**config.mk**
```make
export PLATFORM = ihp-sg13g2
export DESIGN_NAME = lutram_fifo_ctrl
export DESIGN_NICKNAME = d
export VERILOG_FILES = /design/src/rtl/lutram_fifo_ctrl.sv
export SDC_FILE = /design/constraint.sdc
export NUM_CORES = 1
export LEC_CHECK = 0
export BUFFER_PORTS_ARGS = -buffer_cell sg13g2_buf_2
export CAP_MARGIN = 20
export CORE_ASPECT_RATIO = 1.1
export CORE_MARGIN = 24
export CORE_UTILIZATION = 50
export CTS_CLUSTER_DIAMETER = 200
export DETAILED_ROUTE_END_ITERATION = 7
export PLACE_DENSITY = 0.77
export SLEW_MARGIN = 20
export SYNTH_ARGS = -nofsm -noshare
export SYNTH_HDL_FRONTEND = slang
export SYNTH_SLANG_ARGS = --single-unit
export TNS_END_PERCENT = 50
```
**constraint.sdc**
```tcl
create_clock -name CLK -period 1.65 [get_ports CLK]
set_input_delay 0 -clock CLK [delete_from_list [all_inputs] [get_ports CLK]]
set_output_delay 0 -clock CLK [all_outputs]
set_load 0.1 [all_outputs]
```
**src/rtl/lutram_fifo_ctrl.sv**
```systemverilog
// lutram_fifo_ctrl
//
// Pointer, flag and output-stage controller for a 129-entry first-word-fall-
// through FIFO built from a bank of WIDTH RAM128X1D distributed-RAM cells.
// The RAM holds up to 128 words; a registered output stage holds one more.
//
// Ports
//   CLK          clock, all state on the rising edge (RAM bank shares it)
//   RST          synchronous active-high reset
//   S_DATA       write data              S_VALID  write request
//   S_READY      RAM has room (registered state only, no path from M_READY)
//   M_DATA       registered read data    M_VALID  M_DATA holds an entry
//   M_READY      consumer accepts M_DATA
//   RAM_WE       write enable to every RAM cell
//   RAM_A        write address           RAM_D    write data, bit i -> cell i
//   RAM_DPRA     read address            RAM_DPO  async read data from cells
//   COUNT        entries held (RAM + output register), 0..129
//   ALMOST_FULL  registered, COUNT >= AF_LEVEL
//   ALMOST_EMPTY registered, COUNT <= AE_LEVEL
module lutram_fifo_ctrl #(
  parameter int WIDTH    = 8,
  parameter int AF_LEVEL = 120,
  parameter int AE_LEVEL = 8
) (
  input  logic             CLK,
  input  logic             RST,
  input  logic [WIDTH-1:0] S_DATA,
  input  logic             S_VALID,
  output logic             S_READY,
  output logic [WIDTH-1:0] M_DATA,
  output logic             M_VALID,
  input  logic             M_READY,
  output logic             RAM_WE,
  output logic [6:0]       RAM_A,
  output logic [6:0]       RAM_DPRA,
  output logic [WIDTH-1:0] RAM_D,
  input  logic [WIDTH-1:0] RAM_DPO,
  output logic [7:0]       COUNT,
  output logic             ALMOST_FULL,
  output logic             ALMOST_EMPTY
);

  localparam logic [7:0] RAM_DEPTH = 8'd128;
  localparam logic [7:0] AF_LVL    = 8'(AF_LEVEL);
  localparam logic [7:0] AE_LVL    = 8'(AE_LEVEL);

  logic [6:0]       wr_ptr_q,   wr_ptr_d;
  logic [6:0]       rd_ptr_q,   rd_ptr_d;
  logic [7:0]       ram_cnt_q,  ram_cnt_d;
  logic             out_vld_q,  out_vld_d;
  logic [WIDTH-1:0] out_data_q, out_data_d;
  logic [7:0]       count_q,    count_d;
  logic             af_q,       af_d;
  logic             ae_q,       ae_d;

  logic             s_ready;
  logic             push;
  logic             load;

  always_comb begin
    // Gating with RST keeps the RAM untouched while reset is held.
    s_ready = ~RST & (ram_cnt_q != RAM_DEPTH);
    push    = S_VALID & s_ready;
    // Refill the output register whenever it is empty or being consumed.
    // load needs a word already in RAM, so a push is never bypassed and the
    // read never depends on the RAM's same-address write behaviour.
    load    = (ram_cnt_q != 8'd0) & (~out_vld_q | M_READY);

    wr_ptr_d  = push ? wr_ptr_q + 7'd1 : wr_ptr_q;
    rd_ptr_d  = load ? rd_ptr_q + 7'd1 : rd_ptr_q;
    ram_cnt_d = ram_cnt_q + {7'd0, push} - {7'd0, load};

    out_vld_d  = out_vld_q;
    out_data_d = out_data_q;
    if (load) begin
      out_vld_d  = 1'b1;
      out_data_d = RAM_DPO;
    end else if (M_READY) begin
      out_vld_d  = 1'b0;
    end

    // Flags derive from the next COUNT so all three move on the same edge.
    count_d = ram_cnt_d + {7'd0, out_vld_d};
    af_d    = (count_d >= AF_LVL);
    ae_d    = (count_d <= AE_LVL);
  end

  always_ff @(posedge CLK) begin
    if (RST) begin
      wr_ptr_q   <= '0;
      rd_ptr_q   <= '0;
      ram_cnt_q  <= '0;
      out_vld_q  <= 1'b0;
      out_data_q <= '0;
      count_q    <= '0;
      af_q       <= 1'b0;
      ae_q       <= 1'b1;
    end else begin
      wr_ptr_q   <= wr_ptr_d;
      rd_ptr_q   <= rd_ptr_d;
      ram_cnt_q  <= ram_cnt_d;
      out_vld_q  <= out_vld_d;
      out_data_q <= out_data_d;
      count_q    <= count_d;
      af_q       <= af_d;
      ae_q       <= ae_d;
    end
  end

  assign S_READY      = s_ready;
  assign RAM_WE       = push;
  assign RAM_A        = wr_ptr_q;
  assign RAM_D        = S_DATA;
  assign RAM_DPRA     = rd_ptr_q;
  assign M_DATA       = out_data_q;
  assign M_VALID      = out_vld_q;
  assign COUNT        = count_q;
  assign ALMOST_FULL  = af_q;
  assign ALMOST_EMPTY = ae_q;

endmodule

```
==> metrics.txt, run 1 <==
status finished clean; setup violators final 0; Total Negative Setup Slacks 0 ns; TritonCTS clock tree done; Final Max Tran Viols 0; GR Util All Layers 5.421%; per-cell routed wire length 20.38 µm; Clock Sinks 41; unrepaired setup endpoints after global routing false; Synth Cell Area 4012 µm²; Final Cycle Share 90.38%; Min Clock Period, post-route 1.491 ns; worst r2r src ram_cnt_q[1]$_SDFF_PP0_; CP startpoint kind register; Initial Util 52.05%; global-route wire length before repair 11,300 µm; Synth Warn # 1; maxcap violations 0; # DRC 0; initial DRC count 84; combinational power share 45.2%; synthesis-stage register bit count 41; critical path peak fanout 8; CTS Buf Count 9; Final Hold Viols 0; pwr dens 818.7 nW/µm²; vias post-DR 1,798; area fraction of the dominant cell type after synthesis 50.07%; Worst VDD drop 5.606 mV; PnR Total Power 4.048 mW; Critical path origin ram_cnt_q[1]$_SDFF_PP0_; Hold WC Path Type in -> out; io pins 63; Filler cells 409; share of layout cells above drive strength 1 18.34%; final setup skew 0.005181 ns; die height 141.9 µm; sw power 1.597 mW; Worst-Skew Late Latency 0.23 ns; Layout area overhead 23.25%; Yosys cell types 34; f_max 670.6 MHz; Hold Path Stages 0; Die X 133.4 µm; grt Metal2 use 14.84%; r2r worst-path depth 8; most numerous cell in the Yosys netlist dfrbpq_1; Worst R2R Setup Slack 0.16 ns; Setup crit end kind register; diode count 0; max-fanout violation count 0; Routed WL 7112 µm; antenna-violating nets left 0; Seq/Total Area, Yosys 50.07%; Cells after DPL 324; IO Port Bufs 46; sequential power share 43.8%; Area contributors post-synth dfrbpq_1 (50%), nor2_1 (6.7%), nand2_1 (5.2%); clock slew at reported path FFs 0.04 ns; Slew headroom 90.30%; # nets final 364; Post-synth top flop dfrbpq_1; Leakage 194.1 nW; Clock Tree Buf Depth 2; largest net degree at the start of global routing 9; num rows 24; Metal3 routed WL 2805 µm; Crit Path Class reg -> reg; Worst EP required 1.76 ns; cell-internal power 2.451 mW; Metal4 wire len 184 µm; reg-to-reg endpoint COUNT[7]$_SDFF_PP0_; Layout Cells excl Fill 349; Cells after Synth 237; top cells by count, synth dfrbpq_1 (41), nor2_1 (37), nand2_1 (29); GRT busiest layer Metal2; Vias per Instance 5.152; end of the critical path COUNT[7]$_SDFF_PP0_; Metal3 Track Usage GR 7.734%; DIE AREA 18,940 µm²; Clock Power Share 10.9%; Congestion Overflow GR 0; Initial DRT Pass Iterations 4; Core ar. 7708 µm²; Tapcell Cnt 0; initial antenna violation count 0; crit path DAT 1.60 ns; vias in the first global route 1,823; Synth area leader dfrbpq_1; GR Util Metal4 0%; Slew @ Worst Pin 0.2431 ns; H-tree Lvls 3; switching part of the total 39.45%; detailed placement HPWL 5532 µm; DRT Metal2 WL 4121 µm; CTS Root Cell buf_4; RePlAce Congestion 0.4945; syn_area_per_cell 16.93 µm²
[sequential cells by signal, summed over array words and instances, names as in the netlist]
signal	count
COUNT	8
RAM_A	7
M_DATA	8
RAM_DPRA	7
ALMOST_EMPTY	1
ALMOST_FULL	1
M_VALID	1
ram_cnt_q	8
[worst min path at each step]
stage | from | to
2_1_floorplan | RAM_DPO[0] | M_DATA[0]$_SDFFE_PP0P_
5_1_grt | S_DATA[4] | RAM_D[4]
3_3_place_gp | S_DATA[4] | RAM_D[4]
4_1_cts | S_DATA[4] | RAM_D[4]
3_5_place_dp | S_DATA[4] | RAM_D[4]
6_report | S_DATA[5] | RAM_D[5]
[worst max-delay path, stage by stage (launching register included)]
cell	delay, ns
dfrbpq_1	0.21
buf_1	0.19
and2_1	0.16
and2_1	0.12
a221oi_1	0.10
nor2_2	0.15
nand3b_1	0.18
nor2_1	0.10
mux2_1	0.17
[cell usage in the layout, fill, tap and decap left out, drive strengths merged, types with 2 or more instances in the layout]
master,netlist,final
buf,19,76
tiehi,1,41
dfrbpq,41,41
nor2,38,38
nand2,29,29
xnor2,14,14
a21oi,14,14
xor2,13,13
inv,3,10
dlygate4sd3,0,8
nor3,8,8
o21ai,7,7
and2,6,6
nand3,6,6
a22oi,5,5
nor2b,5,5
and4,4,4
nand2b,4,4
or3,3,3
a21o,3,3
a221oi,3,3
nor4,3,3
mux2,2,2
nand3b,2,2
nand4,2,2
[metal layers]
| layer | vias to the layer above | part of all wire [%] |
|---|---|---|
| Metal4 | 0 | 2.6 |
| Metal1 | 998 | - |
| Metal2 | 772 | 58 |
| Metal3 | 28 | 39 |
| Metal5 | - | 0 |
[timing repair]
| item | 4_1_cts | 5_1_grt |
|---|---|---|
| setup buffers | 0 | 1 |
| setup endpoints to repair | 0 | 1 |
| resized for setup | 0 | 0 |
| hold buffers | 8 | 0 |
| hold endpoints to repair | 8 | 0 |
[logic make-up (layout without fill, tap and decap cells)]
logic type | after synthesis | in the layout | share of synthesized area, %
and+or+nand+nor | 112 | 112 | 24.79
buffers and inverters | 22 | 94 | 6.151
AOI/OAI and AO/OA | 32 | 32 | 8.137
DFF | 41 | 41 | 50.07
other | 1 | 41 | 0.1809
xor gates and xnor gates | 27 | 27 | 9.770
muxes | 2 | 2 | 0.9046
[power by group through the flow]
stage,clock network [mW],registers (mW),logic [mW]
finish,0.442,1.77,1.83
global route,0.507,1.79,1.99
CTS,0.459,1.78,1.82
detailed placement,0,1.79,1.81
global placement,0,1.78,1.79
floorplan,0,2.37,0.942
[cell type report]
cell class              instances  area [µm²]  area share [%]
flip-flops and latches         41        2010           40.66
multi-input cells             173        1749           35.38
repair buffers                 75       702.2           14.20
tie cells                      41       297.6           6.018
clock buffers                   9       130.6           2.642
clock inverters                 7       38.10          0.7706
inverters                       3       16.33          0.3303
[per-stage QoR]
step	cell area, µm²	setup WS [ns]	util [%]	hold WS (ns)
after global routing	4944	0.02098	64.15	0.0009243
after detailed placement	4638	0.1282	60.17	0.0003982
after global placement	4638	0.1721	60.17	0.0003982
after CTS	4937	0.1176	64.05	0.0003982
final	4944	0.1587	64.15	0.00008066
after floorplan	4304	0.03826	-	0.1058
Power figures use the tool's default switching activity.
==> run 2, diff against run 1 <==
--- a/config.mk
+++ b/config.mk
@@ -11,3 +11,3 @@
 export CORE_MARGIN = 24
-export CORE_UTILIZATION = 50
+export CORE_UTILIZATION = 48
 export CTS_CLUSTER_DIAMETER = 200
==> constraint.sdc (replaced) <==
create_clock -name CLK -period 1.3 [get_ports CLK]
set_input_delay 0.13 -clock CLK [delete_from_list [all_inputs] [get_ports CLK]]
set_output_delay 0.13 -clock CLK [all_outputs]
set_load 0.1 [all_outputs]
==> run 2 against run 1 <==
  * The flow now finishes with violations (setup timing)
  * Critical path depth increased by 2
  * Routed wire length rose by 16%
  * Non-clock buffer count is 33 higher
  * Cell area increased by 7.3%
  * Final cell count grew 9.5%
  * Total power is 39% higher
  * Fmax is 2.4% higher
  * Global-route usage rose by 0.22 points
  * Largest power group unchanged
  * Highest routed layer is now Metal5
  * Sequential share of layout area shrank 2.6 points
  * Register-to-register slack worse by 0.31 ns
==> metrics.txt, run 2 (synthesis gave the netlist of run 1 again) <==
status finished with violations; failing checks setup timing; Clock Tree Buf Depth 2 (unchanged); Crit Path Class reg -> reg; initial antenna violation count 0 (unchanged); max-fanout violation count 0 (unchanged); Final Cycle Share 112.0% (+22 points); Worst Hold Path EP M_DATA[2]$_SDFFE_PP0P_; Cell Area, Placed 4975 µm² (+7.3%); Hold Path Stages 3 (+3); initial DRC count 106 (+26%); Min Clock Period, post-route 1.456 ns (-0.03533 ns); unrepaired setup endpoints after global routing true; commonest non-fill, non-tap cell in the layout buf_2; reg-to-reg endpoint ALMOST_FULL$_SDFF_PP0_; GR Util All Layers 5.639% (+0.22 points); r2r worst-path depth 10 (+2); critical path peak fanout 6 (-2); Crit path largest cell delay 0.23 ns (+0.02 ns); Initial Util 50.90% (-1.2 points); commonest cells after routing, fill and taps aside buf_2 (59), buf_1 (43), tiehi (41), dfrbpq_1 (36), nor2_1 (35); DRT Metal2 WL 4666 µm (+13%); num rows 24 (unchanged); # nets final 397 (+9.1%); antenna-violating nets left 0 (unchanged); CTS Buf Count 9 (unchanged); largest net degree at the start of global routing 9 (unchanged); Routed WL 8248 µm (+16%); share of layout cells above drive strength 1 25.39% (+7.1 points); setup violators final 6 (+6); clock slew at reported path FFs 0.05 ns (about the same); CP startpoint kind register; Worst VDD drop 17.96 mV (+220%); vias in the first global route 1,938 (+6.3%); pwr dens 1060 nW/µm² (+29%); io pins 63 (unchanged); Metal4 wire len 399 µm (+120%); worst r2r src ram_cnt_q[2]$_SDFF_PP0_; Hold WC Path Type in -> reg; maxcap violations 0 (unchanged); Final Max Tran Viols 0 (unchanged); Clock Sinks 41 (unchanged); f_max 686.8 MHz (+2.4%); min-delay src RAM_DPO[2]; Worst EP required 1.38 ns (-0.38 ns); vias post-DR 2,020 (+12%); dpl ws -0.1576 ns (-0.2858 ns); CP Buf/Inv Count 3 (+2); Worst-Skew Late Latency 0.23 ns (about the same); per-cell routed wire length 21.59 µm (+6.0%); CTS Root Cell buf_4; RePlAce Congestion 0.4943 (about the same); post-route cell area 5305 µm² (+7.3%); Cell Chain, Critical Path buf_2, nand4_1, buf_2, nor3_2, nand2_1, o21ai_1, xnor2_1, buf_1, nor2_1, a221oi_1; # DRC 0 (unchanged); H-tree Lvls 3 (unchanged); Worst R2R Setup Slack -0.16 ns (-0.31 ns); Leakage 189.3 nW (-2.5%); Core ar. 7882 µm² (+2.3%); Final Hold Viols 0 (unchanged); Slew headroom 91.06% (+0.75 points); crit path DAT 1.54 ns (-0.06 ns); setup ws final -0.1559 ns (-0.3147 ns); cell family with most CP delay simple AND/OR/NAND/NOR gates; Metal3 routed WL 3157 µm (+13%); critical path's slowest cell xnor2_1; die height 143.9 µm (+1.4%); IO Port Bufs 46 (unchanged); diode count 0 (unchanged); final setup skew 0.007843 ns (+0.002661 ns); Setup crit end kind register; TritonCTS clock tree done; Total Negative Setup Slacks -0.6720 ns (-0.6720 ns); Slew @ Worst Pin 0.2242 ns (-0.01891 ns); Initial DRT Pass Iterations 4 (unchanged); detailed placement HPWL 6310 µm (+14%); Tapcell Cnt 0 (unchanged); DIE AREA 19,450 µm² (+2.7%); Layout area overhead 32.25%; most used cell along the critical path buf_2; Levels on crit path 10 (+2); Congestion Overflow GR 0 (unchanged); Die X 135.2 µm (+1.3%); fin util 67.31% (+3.2 points); Vias per Instance 5.288 (+2.6%); global-route wire length before repair 12,050 µm (+6.7%)
[run 2: changes by cell type in the layout (fill, tap and decap cells not counted), moves of 3 or more]
cell | before | now
buf_1 | 20 | 43
buf_2 | 47 | 59
buf_8 | 0 | 3
dfrbpq_1 | 40 | 36
dfrbpq_2 | 1 | 5
dlygate4sd3_1 | 8 | 0
[run 2: metal layers]
layer   global-route usage (%)  share of wire, %
Metal5                       0              0.29
Metal4                       0               4.8
Metal3                   8.409                38
Metal2                   14.95                57
[run 2: final cells by class]
class | count | area, µm²
clock buffers | 9 | 130.6
clock inverters | 7 | 38.10
fillers | 402 | 2576
inverters | 3 | 23.59
multi-input cells | 173 | 1805
flip-flops and latches | 41 | 2018
tie cells | 41 | 297.6
repair buffers | 108 | 992.5
[run 2: worst reg2reg max path: stages, from the launching register on]
cell and delay [ns]:
dfrbpq_2 0.20, buf_2 0.08, nand4_1 0.09, buf_2 0.12
nor3_2 0.13, nand2_1 0.10, o21ai_1 0.07, xnor2_1 0.23
buf_1 0.12, nor2_1 0.04, a221oi_1 0.14
[run 2: power by group]
part	internal (mW)	switching [mW]	total, mW
logic	1.00	1.79	2.79
registers	2.14	0.118	2.26
clock network	0.271	0.301	0.572
[run 2: repair_timing]
item	in CTS	in global routing
hold buffers	0	0
setup endpoints to repair	26	25
setup buffers	4	4
gates resized for setup	10	16
pin swaps	14	13
[run 2: worst max-delay path by stage]
stage	from	end	slack [ns]
6_report	ram_cnt_q[2]$_SDFF_PP0_	ALMOST_FULL$_SDFF_PP0_	-0.16
5_1_grt	ram_cnt_q[2]$_SDFF_PP0_	ALMOST_FULL$_SDFF_PP0_	-0.28
4_1_cts	ram_cnt_q[2]$_SDFF_PP0_	ALMOST_EMPTY$_SDFF_PP1_	-0.11
3_5_place_dp	ram_cnt_q[4]$_SDFF_PP0_	ALMOST_EMPTY$_SDFF_PP1_	-0.16
3_3_place_gp	ram_cnt_q[2]$_SDFF_PP0_	ALMOST_EMPTY$_SDFF_PP1_	-0.13
2_1_floorplan	M_VALID$_SDFF_PP0_	COUNT[7]$_SDFF_PP0_	-0.20
[run 2: metrics by stage]
| stage | total power [mW] | hold WS, ns | instances |
|---|---|---|---|
| after CTS | 5.516 | 0.05783 | 378 |
| after global placement | 4.811 | 0.2604 | 358 |
| after detailed placement | 4.870 | 0.2604 | 358 |
| after global routing | 5.898 | 0.04748 | 382 |
| final | 5.625 | 0.06951 | 382 |
| after floorplan | 4.224 | 0.2358 | 277 |
==> run 3, diff against run 2 <==
- CORE_UTILIZATION: 48 -> 50
- clock period: 1.3 -> 1.9 ns (I/O delays scaled with it)
==> run 3 against run 2 <==
  * The flow now finishes without violations
  * Clock power shrank 33%
  * Critical path type is now reg -> out
  * Sequential share of layout area grew 4.2 points
  * Clock skew shrank 0.0025 ns
  * Via count shrank 13%
  * Global-route usage shrank 0.19 points
  * Sequential power shrank 31%
  * Routed wire length shrank 13%
  * Cell area shrank 10%
  * Register-to-register slack gained 0.46 ns
==> metrics.txt, run 3 (synthesis gave the netlist of run 1 again) <==
num rows 24 (unchanged); Worst-Skew Late Latency 0.22 ns (about the same); Leakage 203.7 nW (+7.6%); Die X 133.4 µm (-1.3%); setup ws final 0.2668 ns (+0.4227 ns); vias post-DR 1,762 (-13%); CTS Buf Count 9 (unchanged); Clock Sinks 41 (unchanged); Clock Tree Buf Depth 2 (unchanged); post-CTS setup buffer count 0 (-4); Cells after DPL 317 (-11%); crit path DAT 1.44 ns (-0.10 ns); CP startpoint kind register; Critical path origin ram_cnt_q[0]$_SDFF_PP0_; largest net degree at the start of global routing 9 (unchanged); global-route wire length before repair 11,560 µm (-4.1%); maxcap violations 0 (unchanged); Final Hold Viols 0 (unchanged); status finished clean; critical path peak fanout 8 (+2); final setup skew 0.005371 ns (-0.002472 ns); TritonCTS clock tree done; H-tree Lvls 3 (unchanged); Final Cycle Share 85.96%; Setup crit end kind output pin; unrepaired setup endpoints after global routing false; CTS Root Cell buf_4; r2r worst-path depth 9 (-1); f_max 612.3 MHz; Initial DRT Pass Iterations 4 (unchanged); PnR Total Power 3.473 mW (-38%); Layout Cells excl Fill 333 (-13%); Multi-input gate area 1749 µm² (-3.1%); CTS Hold Bufs 0 (unchanged); # nets final 348 (-12%); clock slew at reported path FFs 0.04 ns (about the same); Worst R2R Setup Slack 0.30 ns (+0.46 ns); Min Clock Period, post-route 1.633 ns; setup violators final 0 (-6); DRT Metal2 WL 3788 µm (-19%); Slew @ Worst Pin 0.2832 ns (+0.05896 ns); # DRC 0 (unchanged); pwr dens 730.8 nW/µm² (-31%); vias in the first global route 1,868 (-3.6%); per-cell routed wire length 21.52 µm (-0.35%); IO Port Bufs 46 (unchanged); initial DRC count 71 (-33%); Layout area overhead 18.45%; Crit Path Class reg -> out; Slew headroom 88.71% (-2.4 points); Congestion Overflow GR 0 (unchanged); Worst EP required 1.71 ns (+0.33 ns); GR Util All Layers 5.453% (-0.19 points); commonest cells after routing, fill and taps aside buf_2 (46), dfrbpq_1 (41), tiehi (41), nor2_1 (37), nand2_1 (29); Routed WL 7165 µm (-13%); commonest non-fill, non-tap cell in the layout buf_2; Final Max Tran Viols 0 (unchanged); Hold Path Stages 3 (unchanged); diode count 0 (unchanged); Hold WC Path Type in -> reg; Filler cells 422 (+5.0%); fin util 61.65% (-5.7 points); Total Negative Setup Slacks 0 ns (+0.6720 ns); RePlAce Congestion 0.5142 (+4.0%); Vias per Instance 5.291 (about the same); max-fanout violation count 0 (unchanged); Metal3 routed WL 3062 µm (-3.0%); FF/Latch Area 2009 µm² (-0.45%); detailed placement HPWL 5812 µm (-7.9%); min-delay src RAM_DPO[2]; io pins 63 (unchanged); Metal4 wire len 294 µm (-26%); share of layout cells above drive strength 1 18.62% (-6.8 points); PostCTS Resize Cnt 0 (-10); Tapcell Cnt 0 (unchanged); Core ar. 7708 µm² (-2.2%); worst r2r src ram_cnt_q[0]$_SDFF_PP0_; Worst VDD drop 20.57 mV (+15%); DIE AREA 18,940 µm² (-2.6%); initial antenna violation count 0 (unchanged); Initial Util 52.05% (+1.2 points); antenna-violating nets left 0 (unchanged); dpl ws 0.2881 ns (+0.4457 ns); die height 141.9 µm (-1.3%)
==> run 3: cell count changes in the layout (fill, tap and decap cells not counted), moves of 3 or more <==
cell | before | now
dfrbpq_1 | 36 | 41
buf_2 | 59 | 46
buf_8 | 3 | 0
dfrbpq_2 | 5 | 0
buf_1 | 43 | 13
==> run 3: final cells by class <==
class / count / share of cell area [%]
Clock buffer: 9 / 2.749
Clock inverter: 7 / 0.8018
Inverter: 3 / 0.3436
Multi-Input combinational cell: 173 / 36.81
Sequential cell: 41 / 42.27
Tie cell: 41 / 6.262
Timing Repair Buffer: 59 / 10.77
==> run 3: worst paths after layout <==
| path | to |
|---|---|
| setup / recovery | RAM_WE |
| hold / removal | M_DATA[2]$_SDFFE_PP0P_ |
| setup reg to reg | RAM_A[6]$_SDFFE_PP0P_ |
| hold reg to reg | M_DATA[1]$_SDFFE_PP0P_ |
==> run 3: layer usage <==
metal   vias up  global-route usage (%)  share of wire (%)
Metal4        2                  0.2233                4.1
Metal5        -                       0               0.28
Metal3       39                   8.280                 43
Metal2      755                   14.04                 53
Metal1      966                       -                  -
==> run 3: metrics by stage <==
| step | area [µm²] | hold slack [ns] |
|---|---|---|
| 6_report | 4752 | 0.1415 |
| 5_1_grt | 4752 | 0.1237 |
| 4_1_cts | 4752 | 0.1299 |
| 3_5_place_dp | 4583 | 0.2938 |
| 3_3_place_gp | 4583 | 0.2863 |
| 2_1_floorplan | 4302 | 0.2958 |
==> run 3: worst max-delay path, stage by stage, from the launching register on <==
cell,delay [ns]
dfrbpq_1,0.22
buf_1,0.19
inv_1,0.14
and4_1,0.13
nand2b_1,0.13
inv_1,0.15
buf_2,0.26
==> run 3: where the power goes <==
group          internal [mW]  switching [mW]
Combinational          0.458            1.08
Sequential              1.46          0.0922
Clock                  0.185           0.197
Total                   2.10            1.37
